$ cat src/rtl/axis_ring_fifo.sv
// ---------------------------------------------------------------------------
// axis_ring_fifo
//
// Elastic AXI-stream buffer built on a circular RAM plus a registered head
// word. The head of the queue always lives in the odata register so that
// every output is driven straight from a flop; the remaining DEPTH-1 words
// sit in a RAM addressed by wrapping read/write pointers, so depth can grow
// without shifting entries.
//
// Optional feature macro: AXIS_RING_FIFO_PACKET_EN
//   When defined, ilast/olast exist, a last bit travels with every word, and
//   ovalid is withheld until a complete packet is buffered (or the FIFO is
//   full, so that packets longer than DEPTH cannot deadlock).
//
// Parameters:
//   WIDTH        data word width
//   DEPTH        total capacity in words (>= 2, any integer), head included
//   ALMOST_FULL  level threshold for almost_full (1..DEPTH)
//   LEVEL_WIDTH  width of the level output
//
// Ports:
//   clock        rising-edge clock
//   reset        asynchronous active-high reset
//   clear        synchronous flush, wins over any handshake in that cycle
//   level        number of words currently held
//   almost_full  level >= ALMOST_FULL
//   idata/ivalid/iready   input stream
//   odata/ovalid/oready   output stream (odata registered)
//   ilast/olast  packet boundary, packet mode only
// ---------------------------------------------------------------------------
module axis_ring_fifo #(
   parameter int WIDTH       = 8,
   parameter int DEPTH       = 16,
   parameter int ALMOST_FULL = DEPTH - 2,
   parameter int LEVEL_WIDTH = $clog2(DEPTH + 1)
) (
   input  logic                   clock,
   input  logic                   reset,
   input  logic                   clear,
   output logic [LEVEL_WIDTH-1:0] level,
   output logic                   almost_full,
   input  logic [WIDTH-1:0]       idata,
   input  logic                   ivalid,
   output logic                   iready,
   output logic [WIDTH-1:0]       odata,
   output logic                   ovalid,
   input  logic                   oready
`ifdef AXIS_RING_FIFO_PACKET_EN
   ,
   input  logic                   ilast,
   output logic                   olast
`endif
);

   localparam int RAM_DEPTH = DEPTH - 1;
   localparam int PTR_WIDTH = (RAM_DEPTH > 1) ? $clog2(RAM_DEPTH) : 1;
   localparam logic [PTR_WIDTH-1:0]   PTR_LAST   = PTR_WIDTH'(RAM_DEPTH - 1);
   localparam logic [LEVEL_WIDTH-1:0] LEVEL_FULL = LEVEL_WIDTH'(DEPTH);
   localparam logic [LEVEL_WIDTH-1:0] LEVEL_AF   = LEVEL_WIDTH'(ALMOST_FULL);
   localparam logic [LEVEL_WIDTH-1:0] LEVEL_ONE  = LEVEL_WIDTH'(1);

   logic [LEVEL_WIDTH-1:0] r_level;
   logic                   r_iready;
   logic                   r_ovalid;
   logic                   r_almostFull;
   logic [WIDTH-1:0]       r_odata;
   logic [PTR_WIDTH-1:0]   r_wp;
   logic [PTR_WIDTH-1:0]   r_rp;
   logic [WIDTH-1:0]       r_mem [RAM_DEPTH];

   logic                   w_push;
   logic                   w_pop;
   logic [LEVEL_WIDTH-1:0] w_nLevel;
   logic                   w_bypass;
   logic                   w_ramWrite;
   logic                   w_ramRead;
   logic                   w_nValid;

`ifdef AXIS_RING_FIFO_PACKET_EN
   logic                   r_memLast [RAM_DEPTH];
   logic                   r_olast;
   logic [LEVEL_WIDTH-1:0] r_packets;
   logic [LEVEL_WIDTH-1:0] w_nPackets;
`endif

   // Pointers cover only the RAM part of the storage, so they wrap after
   // RAM_DEPTH entries rather than at a power of two.
   function automatic logic [PTR_WIDTH-1:0] nextPtr(input logic [PTR_WIDTH-1:0] ptr);
      return (ptr == PTR_LAST) ? '0 : ptr + PTR_WIDTH'(1);
   endfunction

   assign level       = r_level;
   assign iready      = r_iready;
   assign ovalid      = r_ovalid;
   assign almost_full = r_almostFull;
   assign odata       = r_odata;
`ifdef AXIS_RING_FIFO_PACKET_EN
   assign olast       = r_olast;
`endif

   // Handshakes only look at registered ready/valid, which keeps every
   // output free of combinational paths from ivalid or oready.
   assign w_push   = ivalid && r_iready;
   assign w_pop    = r_ovalid && oready;
   assign w_nLevel = r_level + LEVEL_WIDTH'(w_push) - LEVEL_WIDTH'(w_pop);

   // The head register takes the input word directly whenever the RAM holds
   // nothing that should come out first: an empty FIFO, or a single word
   // that is leaving in the same cycle. Otherwise pushes go to the RAM and
   // pops refill the head from the RAM.
   assign w_bypass   = w_push && ((r_level == '0) || ((r_level == LEVEL_ONE) && w_pop));
   assign w_ramWrite = w_push && !w_bypass;
   assign w_ramRead  = w_pop && (r_level > LEVEL_ONE);

   // Output valid for the next cycle. In packet mode a partial packet is
   // held back unless the FIFO is full, which is the only way a packet
   // longer than the FIFO can make progress.
   always_comb begin
`ifdef AXIS_RING_FIFO_PACKET_EN
      w_nPackets = r_packets + LEVEL_WIDTH'(w_push && ilast) - LEVEL_WIDTH'(w_pop && r_olast);
      w_nValid   = (w_nLevel != '0) && ((w_nPackets != '0) || (w_nLevel == LEVEL_FULL));
`else
      w_nValid   = (w_nLevel != '0);
`endif
   end

   // Control and head-word registers. clear empties the FIFO and drops any
   // handshake of its cycle but leaves the stale head word in place, since
   // ovalid already marks it as meaningless.
   always_ff @(posedge clock or posedge reset) begin
      if (reset) begin
         r_level      <= '0;
         r_iready     <= 1'b0;
         r_ovalid     <= 1'b0;
         r_almostFull <= 1'b0;
         r_odata      <= '0;
         r_wp         <= '0;
         r_rp         <= '0;
      end else if (clear) begin
         r_level      <= '0;
         r_iready     <= 1'b1;
         r_ovalid     <= 1'b0;
         r_almostFull <= 1'b0;
         r_wp         <= '0;
         r_rp         <= '0;
      end else begin
         r_level      <= w_nLevel;
         r_iready     <= (w_nLevel < LEVEL_FULL);
         r_ovalid     <= w_nValid;
         r_almostFull <= (w_nLevel >= LEVEL_AF);
         if (w_bypass) begin
            r_odata <= idata;
         end else if (w_ramRead) begin
            r_odata <= r_mem[r_rp];
         end
         if (w_ramRead) begin
            r_rp <= nextPtr(r_rp);
         end
         if (w_ramWrite) begin
            r_wp <= nextPtr(r_wp);
         end
      end
   end

   // Storage array has no reset: its contents are only ever read behind a
   // valid level count, and leaving it unreset lets it map onto RAM cells.
   // While reset is high iready is low, so no write can be issued.
   always_ff @(posedge clock) begin
      if (w_ramWrite && !clear) begin
         r_mem[r_wp] <= idata;
`ifdef AXIS_RING_FIFO_PACKET_EN
         r_memLast[r_wp] <= ilast;
`endif
      end
   end

`ifdef AXIS_RING_FIFO_PACKET_EN
   // Packet bookkeeping: olast follows the head word through the same
   // bypass/refill paths as odata, and the counter tracks how many complete
   // packets are buffered.
   always_ff @(posedge clock or posedge reset) begin
      if (reset) begin
         r_olast   <= 1'b0;
         r_packets <= '0;
      end else if (clear) begin
         r_packets <= '0;
      end else begin
         r_packets <= w_nPackets;
         if (w_bypass) begin
            r_olast <= ilast;
         end else if (w_ramRead) begin
            r_olast <= r_memLast[r_rp];
         end
      end
   end
`endif

endmodule

$ cat config.mk
export PLATFORM = ihp-sg13g2
export DESIGN_NAME = axis_ring_fifo
export DESIGN_NICKNAME = d
export VERILOG_FILES = /design/src/rtl/axis_ring_fifo.sv
export SDC_FILE = /design/constraint.sdc
export NUM_CORES = 1
export LEC_CHECK = 0
export BUFFER_PORTS_ARGS = -buffer_cell sg13g2_buf_2
export CAP_MARGIN = 20
export CORE_MARGIN = 24
export CORE_UTILIZATION = 35
export DETAILED_ROUTE_END_ITERATION = 7
export HOLD_SLACK_MARGIN = 0.15
export SLEW_MARGIN = 0
export SYNTH_ARGS = -nofsm -noshare
export SYNTH_HDL_FRONTEND = slang
export SYNTH_SLANG_ARGS = --single-unit
$ cat constraint.sdc
create_clock -name clock -period 1.5 [get_ports clock]
set_clock_uncertainty 0.1 [all_clocks]
set_input_delay 0.075 -clock clock [delete_from_list [all_inputs] [get_ports clock]]
set_output_delay 0.075 -clock clock [all_outputs]
set_load 0.02 [all_outputs]
Word level (Yosys, flattened, before mapping) --
Memory sizes are Yosys's and may differ from the RTL's. Index checks and enable logic that the tools add are counted.
Word-level totals: register bits 24, bits in latches 0, bits in writable memories 120, memory bits (read-only) 0, bits of input ports 13, output and inout bits 16, word-level logic and storage cells 49, memories kept 1
Cells by class: add/sub/neg operators 4, multipliers 0, div/mod/pow operators 0, magnitude comparators 3, equality and inequality tests 3, shifts and indexed selects 0, muxes and demuxes 14, bitwise logic cells 1, reduce and logical (&&, ||, !) cells 16
Memory list:
- r_mem | depth 15, width 8, rd ports 1, clocked after memory_dff 0, wr ports 1, line 69 | logic [WIDTH-1:0] r_mem [RAM_DEPTH];
Operator list (count):
- $mux W4 | 6
- $mux W8 | 2
- $add A4 B1 Y4 const B | 2
- $eq A4 B4 Y1 const B | 2
- $logic_and A1 B1 Y1 | 7
- $reduce_bool A2 Y1 | 3
- $add A5 B1 Y5 | 1
- $eq A5 B1 Y1 const B | 1
- $ge A5 B4 Y1 const B | 1
- $gt A5 B1 Y1 const B | 1
- $logic_not A5 Y1 | 1
- $lt A5 B5 Y1 const B | 1
- $mux W1 | 5
- $mux W5 | 1
- $reduce_bool A5 Y1 | 1
- $sub A5 B1 Y5 | 1
- $logic_not A1 Y1 | 2
- $reduce_and A2 Y1 | 1
- $logic_or A1 B1 Y1 | 1
- $not A1 Y1 | 1

Logic depth before layout (Yosys ltp) --
Gate-level depths: netlist (run 1).
word-level depth 9, depth in mapped cells 8, depth with buffers taken out 5

Least setup slack after synthesis (run 1) --
Ideal clock, no wire load.
path type reg-to-reg, start point reg r_level[0], in the netlist level[0], end point mem r_mem[3][0], setup time 0.122 ns, arrival time 1.141 ns, required time 1.278 ns, slack 0.137 ns, stages on the path, launching flop included 8, path buffers 2, period minus slack after synthesis 1.363 ns, cells stage by stage dfrbpq_1 -> buf_8 -> inv_2 -> o21ai_1 -> nand4_1 -> nor3_2 -> buf_8 -> mux2_1
On the way: cells in the longest elaborated chain, start to end 9, elaborated cells between the ends (all ways) 10, those cells by class 1 x eq/ne; 2 x mux; 7 x reduce/logical
Ends and longest elaborated chain:
- start, declared | line 62 | logic [LEVEL_WIDTH-1:0] r_level;
- start signal, assigned | line 147 | r_level <= w_nLevel;
- $eq A5 B1 Y1 | line 111 | assign w_bypass = w_push && ((r_level == '0) || ((r_level == LEVEL_ONE) && w_pop));
- $logic_and A1 B1 Y1 | line 111
- $logic_or A1 B1 Y1 (*) | line 111
- $logic_and A1 B1 Y1 (*) | line 111
- $logic_not A1 Y1 (*) | line 112 | assign w_ramWrite = w_push && !w_bypass;
- $logic_and A1 B1 Y1 (*) | line 112
- $logic_and A1 B1 Y1 (*) | line 169 | if (w_ramWrite && !clear) begin
- $mux W1 (*) | line 169
- $mux W1 (implied by the code) (*) | line 170 | r_mem[r_wp] <= idata;
- end, declared | line 69
Every way passes the cells marked *; elsewhere a longest branch is shown, timed or not.

Worst setup path after layout (run 1) --
start point reg r_ovalid, in the netlist ovalid, end point reg r_wp[1]
On the way: cells in the longest elaborated chain, start to end 7
Ends and longest elaborated chain:
- start, declared | line 64 | logic r_ovalid;
- start signal, assigned | line 149 | r_ovalid <= w_nValid;
- $logic_and A1 B1 Y1 | line 104 | assign w_pop = r_ovalid && oready;
- $logic_and A1 B1 Y1 | line 111
- $logic_or A1 B1 Y1 | line 111
- $logic_and A1 B1 Y1 | line 111
- $logic_not A1 Y1 | line 112
- $logic_and A1 B1 Y1 | line 112
- $reduce_bool A2 Y1 (no line)
- end signal, assigned | line 160 | r_wp <= nextPtr(r_wp);
- end, declared | line 67 | logic [PTR_WIDTH-1:0] r_wp;
Every way passes these cells. A chain may end at the register's enable or synchronous reset.

==> results.py, run 1 <==
metrics = {
    "synthesis": {
        "synthMuxAreaShare": 0.259,
        "syn_avg_cell_area_um2": 22.7,
        "yosys.area.top_type": "dfrbpq_1",
        "synth_common_cells": "dfrbpq_1 (144), mux2_1 (132), buf_1 (32)",
        "synth-xor-area-share": 0.00680,
        "synth_comb_area_leader": "multiplexers",
        "ys_ff_latch": 144,
        "yosysWarningCount": 1,
        "ys_seq_area_frac": 0.551,
        "synth.cell_area_um2": 12800,
        "synth-simple-area-share": 0.0846,
        "netlist_top_cells_area": "dfrbpq_1 (55%), mux2_1 (19%), mux4_1 (7.1%)",
        "synth_compound_area_frac": 0.0439,
        "netlist_instances": 563,
        "synth_top_flop_cell": "dfrbpq_1",
        "synth_cell_types": 30,
        "yosysMostFrequentCell": "dfrbpq_1",
        "synth_top_area_share": 0.551,
    },
    "sta": {
        "setup_viol": 0,
        "whs_ps": 202,
        "clock.fmax_ghz": 0.706,
        "fin_ws_ps": 83.0,
        "final.min_clock_period_ps": 1420,
        "relSlewSlack": 0.874,
        "finalCritPeriodShare": 0.945,
        "maxSlewViolCount": 0,
        "hold_viol_final": 0,
        "drv_fanout": 1,
        "tightest_slew_ps": 316,
    },
    "setup_path": {
        "worstPathMaxFanout": 4,
        "cp-end-kind": "flip-flop",
        "r2r-end": "r_wp[1]",
        "required_ps": 1650,
        "r2r_slack_ps": 80,
        "worstSetupPathType": "reg2reg",
        "cp-start-kind": "flip-flop",
        "rr_startpoint": "ovalid",
        "ff2ff_path_depth": 7,
        "cp.arrival_ps": 1570,
    },
    "cells_and_area": {
        "postLayoutCoreUtil": 0.454,
        "area_growth_pct": 25.6,
        "nets": 825,
        "drive_above_1_share": 0.150,
        "nFillCells": 1998,
        "diodes": 0,
    },
    "clock_network": {
        "clockRootBuffer": "buf_8",
        "clock_path_buffers": 3,
        "cts_buffers": 49,
        "cts_sinks": 144,
        "cts_tree": "built",
        "h-tree-depth": 5,
        "path_clk_slew_ps": 20,
        "clk_latency_ps": 370,
    },
    "outcome": {
        "violations": "max-fanout violations",
        "status": "complete, but fails checks",
    },
    "drt": {
        "vias": 4725,
        "dr_wl_metal3_um": 11200,
        "avgViaCountPerCell": 5.72,
        "metal4_length_um": 260,
        "dr.first_iter.drc_count": 146,
        "wl_per_cell_um": 27.5,
        "wl_metal2_um": 11300,
        "drc": 0,
        "ant_nets": 0,
        "drt_wl_total_um": 22700,
        "drt_pass1_iterations": 4,
    },
    "placed_design": {
        "port_buffers": 28,
        "globalplace.congestion": 0.499,
        "place_ws_ps": -3.71,
        "hpwlAfterDp_um": 16700,
    },
    "power": {
        "ir_worst_vdd_mv": 10.9,
        "p_per_area_nw_per_um2": 748,
        "power.leakage_uw": 1.32,
        "finalPower_uw": 12000,
    },
    "global_routing": {
        "grt_pass1_wl_um": 35300,
        "antenna_found_initial": 0,
        "track_usage": 0.0541,
        "grt_max_degree": 17,
        "grt_pass1_vias": 5169,
        "overflow": 0,
    },
    "min_path": {
        "min-delay-start": "idata[2]",
        "hold_depth": 3,
        "hp-class": "in2reg",
        "holdPathEnd": "r_mem[7][2]",
    },
    "run": {
        "maxCapViolations": 0,
    },
    "die": {
        "dieWidth_um": 239,
        "rows": 49,
        "start_util": 0.362,
        "die_area_um2": 57200,
        "dieHeight_um": 239,
        "fp.coreArea_um2": 35400,
        "pin_count": 29,
        "taps": 0,
    },
}
## worst max-delay path: stages, from the launching register on
cell	delay, ps
dfrbpq_1	180
and2_2	110
o21ai_1	160
buf_2	130
nand2_1	80
o21ai_1	100
a21oi_1	70
dlygate4sd3_1	380
## through the flow
step / setup TNS (ps) / instances / area (um2)
after global routing: -7.80 / 826 / 16100
after global placement: 0 / 746 / 14200
after floorplan: 0 / 682 / 13700
final: 0 / 826 / 16100
after CTS: 0 / 825 / 16000
after detailed placement: -3.71 / 746 / 14200
## registers in the layout (all words and copies together), names as in the netlist
register / cells
ovalid: 1
odata: 8
r_mem: 120
r_rp: 4
r_wp: 4
level: 5
iready: 1
almost_full: 1
## cell families (layout without fill, tap and decap cells)
family / Yosys count / count (layout)
and+or+nand+nor: 119 / 119
other: 1 / 120
AOI/OAI and AO/OA: 56 / 56
xor gates and xnor gates: 6 / 6
DFF: 144 / 144
buffers and inverters: 81 / 225
muxes: 156 / 156
## layout by cell type (no fill, tap or decap), types with 2 or more instances in the layout
cell             n
o21ai_1         14
dfrbpq_1       143
a221oi_1         7
tiehi          120
buf_8           37
xnor2_1          4
mux4_1          24
or4_1            6
nand2b_1        11
buf_4            9
and2_1           4
nor2b_1         10
or2_1            6
mux2_1         132
xor2_1           2
buf_16          16
inv_1           36
buf_1           59
dlygate4sd3_1   14
and2_2           2
nand3_1         10
a21oi_1         25
nor4_2           3
a22oi_1          9
nand3b_1         5
nor2_1          24
buf_2           53
nor3_1           8
nand4_1          7
nand2_1         20
## area by class of cell
type / count / area [um2] / area share
repair buffers: 139 / 1360 / 0.0847
flip-flops and latches: 144 / 7060 / 0.439
clock inverters: 16 / 87.1 / 0.00542
multi-input cells: 337 / 5080 / 0.316
clock buffers: 49 / 1500 / 0.0935
tie cells: 120 / 871 / 0.0542
inverters: 21 / 116 / 0.00722
## where the power goes
group | switching [uW] | internal, uW
clock | 1380 | 3190
sequential | 176 | 5780
combinational | 723 | 781
total | 2270 | 9750
## metal layers
layer,vias up,global-route usage,part of all wire
Metal1,2535,-,-
Metal2,2135,0.121,0.50
Metal3,53,0.0975,0.49
Metal4,2,0.0000752,0.011
Metal5,-,0,0.00031
## how the worst max path moves through the flow
stage | start | slack (ps) | endpoint | cells after the start
after global placement | level[1] | 6 | odata[0] | 7
after detailed placement | level[1] | -4 | odata[3] | 7
final | ovalid | 80 | r_wp[1] | 7
after CTS | level[0] | 20 | r_mem[11][2] | 7
after floorplan | level[0] | 140 | r_mem[3][0] | 7
after global routing | ovalid | -8 | odata[3] | 8
## timing repair
action | 4_1_cts | 5_1_grt
pin swaps | 0 | 3
setup buffers | 0 | 1
hold buffers | 14 | 0
endpoints found under the hold margin | 143 | 0
gates resized for setup | 3 | 17
setup endpoints to repair | 7 | 91
Note: power is estimated with default switching activity, not from simulation.
==> run 2, diff against run 1 <==
==> constraint.sdc (replaced) <==
create_clock -name clock -period 1.3 [get_ports clock]
set_clock_uncertainty 0.1 [all_clocks]
set_input_delay 0.065 -clock clock [delete_from_list [all_inputs] [get_ports clock]]
set_output_delay 0.065 -clock clock [all_outputs]
set_load 0.02 [all_outputs]
==> run 2 against run 1 <==
  * Sequential cell count stayed put
  * Total power is 18% higher
  * Setup slack worse by 140 ps
  * Clock power is 17% higher
  * Critical endpoint is now r_mem[1][0]
  * Via count is 3.9% higher
  * Clock-buffer cell count stayed put
  * Core utilization is 1.8 points higher
  * Critical path type unchanged
  * Sequential power is 15% higher
  * Non-clock buffer count is 29 higher
  * The run ends with negative hold slack, max-fanout violations, negative setup slack unresolved
==> results.py, run 2 (synthesized netlist as in run 1, its figures left out) <==
metrics = {
    "cells_and_area": {
        "nets": 854,
        "seq_area_um2": 7070,
        "stdcell_count": 855,
        "nFillCells": 1964,
        "area_growth_pct": 30.7,
        "layout_common_cells": "dfrbpq_1 (137), mux2_1 (132), tiehi (120), buf_1 (66), buf_8 (59)",
        "postLayoutCoreUtil": 0.473,
        "layout_commonest_cell": "dfrbpq_1",
        "multi_input_area_um2": 5160,
        "largest_register_ffs": 120,
        "diodes": 0,
        "top_register": "r_mem",
        "drive_above_1_share": 0.195,
    },
    "sta": {
        "hold_viol_final": 3,
        "maxSlewViolCount": 0,
        "setup_viol": 35,
        "clock.fmax_ghz": 0.737,
        "drv_fanout": 1,
        "final.min_clock_period_ps": 1360,
        "relSlewSlack": 0.908,
        "finalCritPeriodShare": 1.04,
        "rsz0062_at_grt": "yes",
        "whs_ps": -173,
        "tightest_slew_ps": 231,
        "fin_ws_ps": -56.3,
    },
    "clock_network": {
        "path_clk_slew_ps": 30,
        "hold_buffers": 15,
        "clk_latency_ps": 380,
        "cts_tree": "built",
        "h-tree-depth": 5,
        "cts_buffers": 49,
        "clockRootBuffer": "buf_8",
        "cts_sinks": 144,
        "clock_path_buffers": 3,
    },
    "die": {
        "die_area_um2": 57200,
        "taps": 0,
        "rows": 49,
        "dieHeight_um": 239,
        "dieWidth_um": 239,
        "fp.coreArea_um2": 35400,
        "pin_count": 29,
        "start_util": 0.362,
    },
    "run": {
        "maxCapViolations": 0,
    },
    "global_routing": {
        "grt_max_degree": 17,
        "antenna_found_initial": 0,
        "overflow": 0,
        "grt_pass1_vias": 5148,
        "grt_pass1_wl_um": 37200,
        "track_usage": 0.0575,
    },
    "drt": {
        "ant_nets": 0,
        "drc": 0,
        "drt_pass1_iterations": 4,
        "wl_per_cell_um": 28.7,
        "dr.first_iter.drc_count": 219,
        "vias": 4909,
        "drt_wl_total_um": 24600,
        "avgViaCountPerCell": 5.74,
    },
    "outcome": {
        "status": "complete, but fails checks",
        "violations": "negative hold slack, max-fanout violations, negative setup slack",
    },
    "min_path": {
        "hp-class": "in2reg",
        "hold_depth": 2,
    },
    "setup_path": {
        "ff2ff_path_depth": 8,
        "cp-end-kind": "flip-flop",
        "cp.arrival_ps": 1520,
        "cp-start-kind": "flip-flop",
        "required_ps": 1460,
        "worstPathMaxFanout": 6,
        "worstSetupPathType": "reg2reg",
    },
    "placed_design": {
        "hpwlAfterDp_um": 17600,
        "dp_cells": 762,
        "port_buffers": 28,
        "globalplace.congestion": 0.501,
    },
    "power": {
        "power.leakage_uw": 1.29,
        "finalPower_uw": 14200,
        "ir_worst_vdd_mv": 17.2,
        "p_per_area_nw_per_um2": 847,
    },
}
## run 2: cell count changes in the layout (fill, tap and decap cells not counted), sizes merged
| cell | before | now |
|---|---|---|
| dlygate4sd2 | 0 | 1 |
| buf | 174 | 202 |
## run 2: repair_timing
| action | CTS | global route |
|---|---|---|
| endpoints found under the setup margin | 97 | 120 |
| gates resized for setup | 17 | 41 |
| pin swaps | 6 | 13 |
| endpoints found under the hold margin | 163 | 3 |
| setup buffers | 6 | 10 |
## run 2: routing by layer
| metal | vias to the layer above | global-route usage | wire length [um] |
|---|---|---|---|
| Metal1 | 2592 | - | - |
| Metal4 | 0 | 0.00113 | 530 |
| Metal3 | 74 | 0.0948 | 11200 |
| Metal5 | - | 0 | 0 |
| Metal2 | 2243 | 0.139 | 12900 |
## run 2: worst paths after layout
check                              endpoint  startpoint  slack [ps]
max in group asynchronous            iready       reset         510
worst max register to register  r_mem[1][0]    level[4]         -60
min in group asynchronous          level[2]       reset         370
worst min-delay path            r_mem[3][6]    idata[6]        -170
worst max-delay path            r_mem[1][0]    level[4]         -60
worst min register to register     odata[0]    odata[0]         200
## run 2: power breakdown
| group | switching [uW] | total [uW] | internal (uW) |
|---|---|---|---|
| Combinational | 907 | 1970 | 1060 |
| Sequential | 191 | 6860 | 6670 |
| Clock | 1650 | 5340 | 3690 |
## run 2: layout make-up
type,count,area share
clock buffers,49,0.0899
multi-input cells,337,0.308
clock inverters,16,0.00521
tie cells,120,0.0521
repair buffers,168,0.115
flip-flops and latches,144,0.422
inverters,21,0.00694
## run 2: worst max-delay path, stage by stage, from the launching register on
cell      delay, ps
dfrbpq_2        190
or4_1           250
a21oi_2         120
nor4_2           50
buf_2            90
buf_2            90
nand2_2          80
buf_8           110
mux2_1          160
## run 2: stage by stage
stage	TNS, ps	setup slack (ps)	area (um2)	hold slack, ps
3_5_place_dp	-6740	-151	14500	150
2_1_floorplan	-686	-35.4	13700	156
6_report	-827	-56.3	16700	-173
3_3_place_gp	-4560	-121	14500	145
5_1_grt	-5450	-115	16700	-175
4_1_cts	-385	-61.2	16500	-182
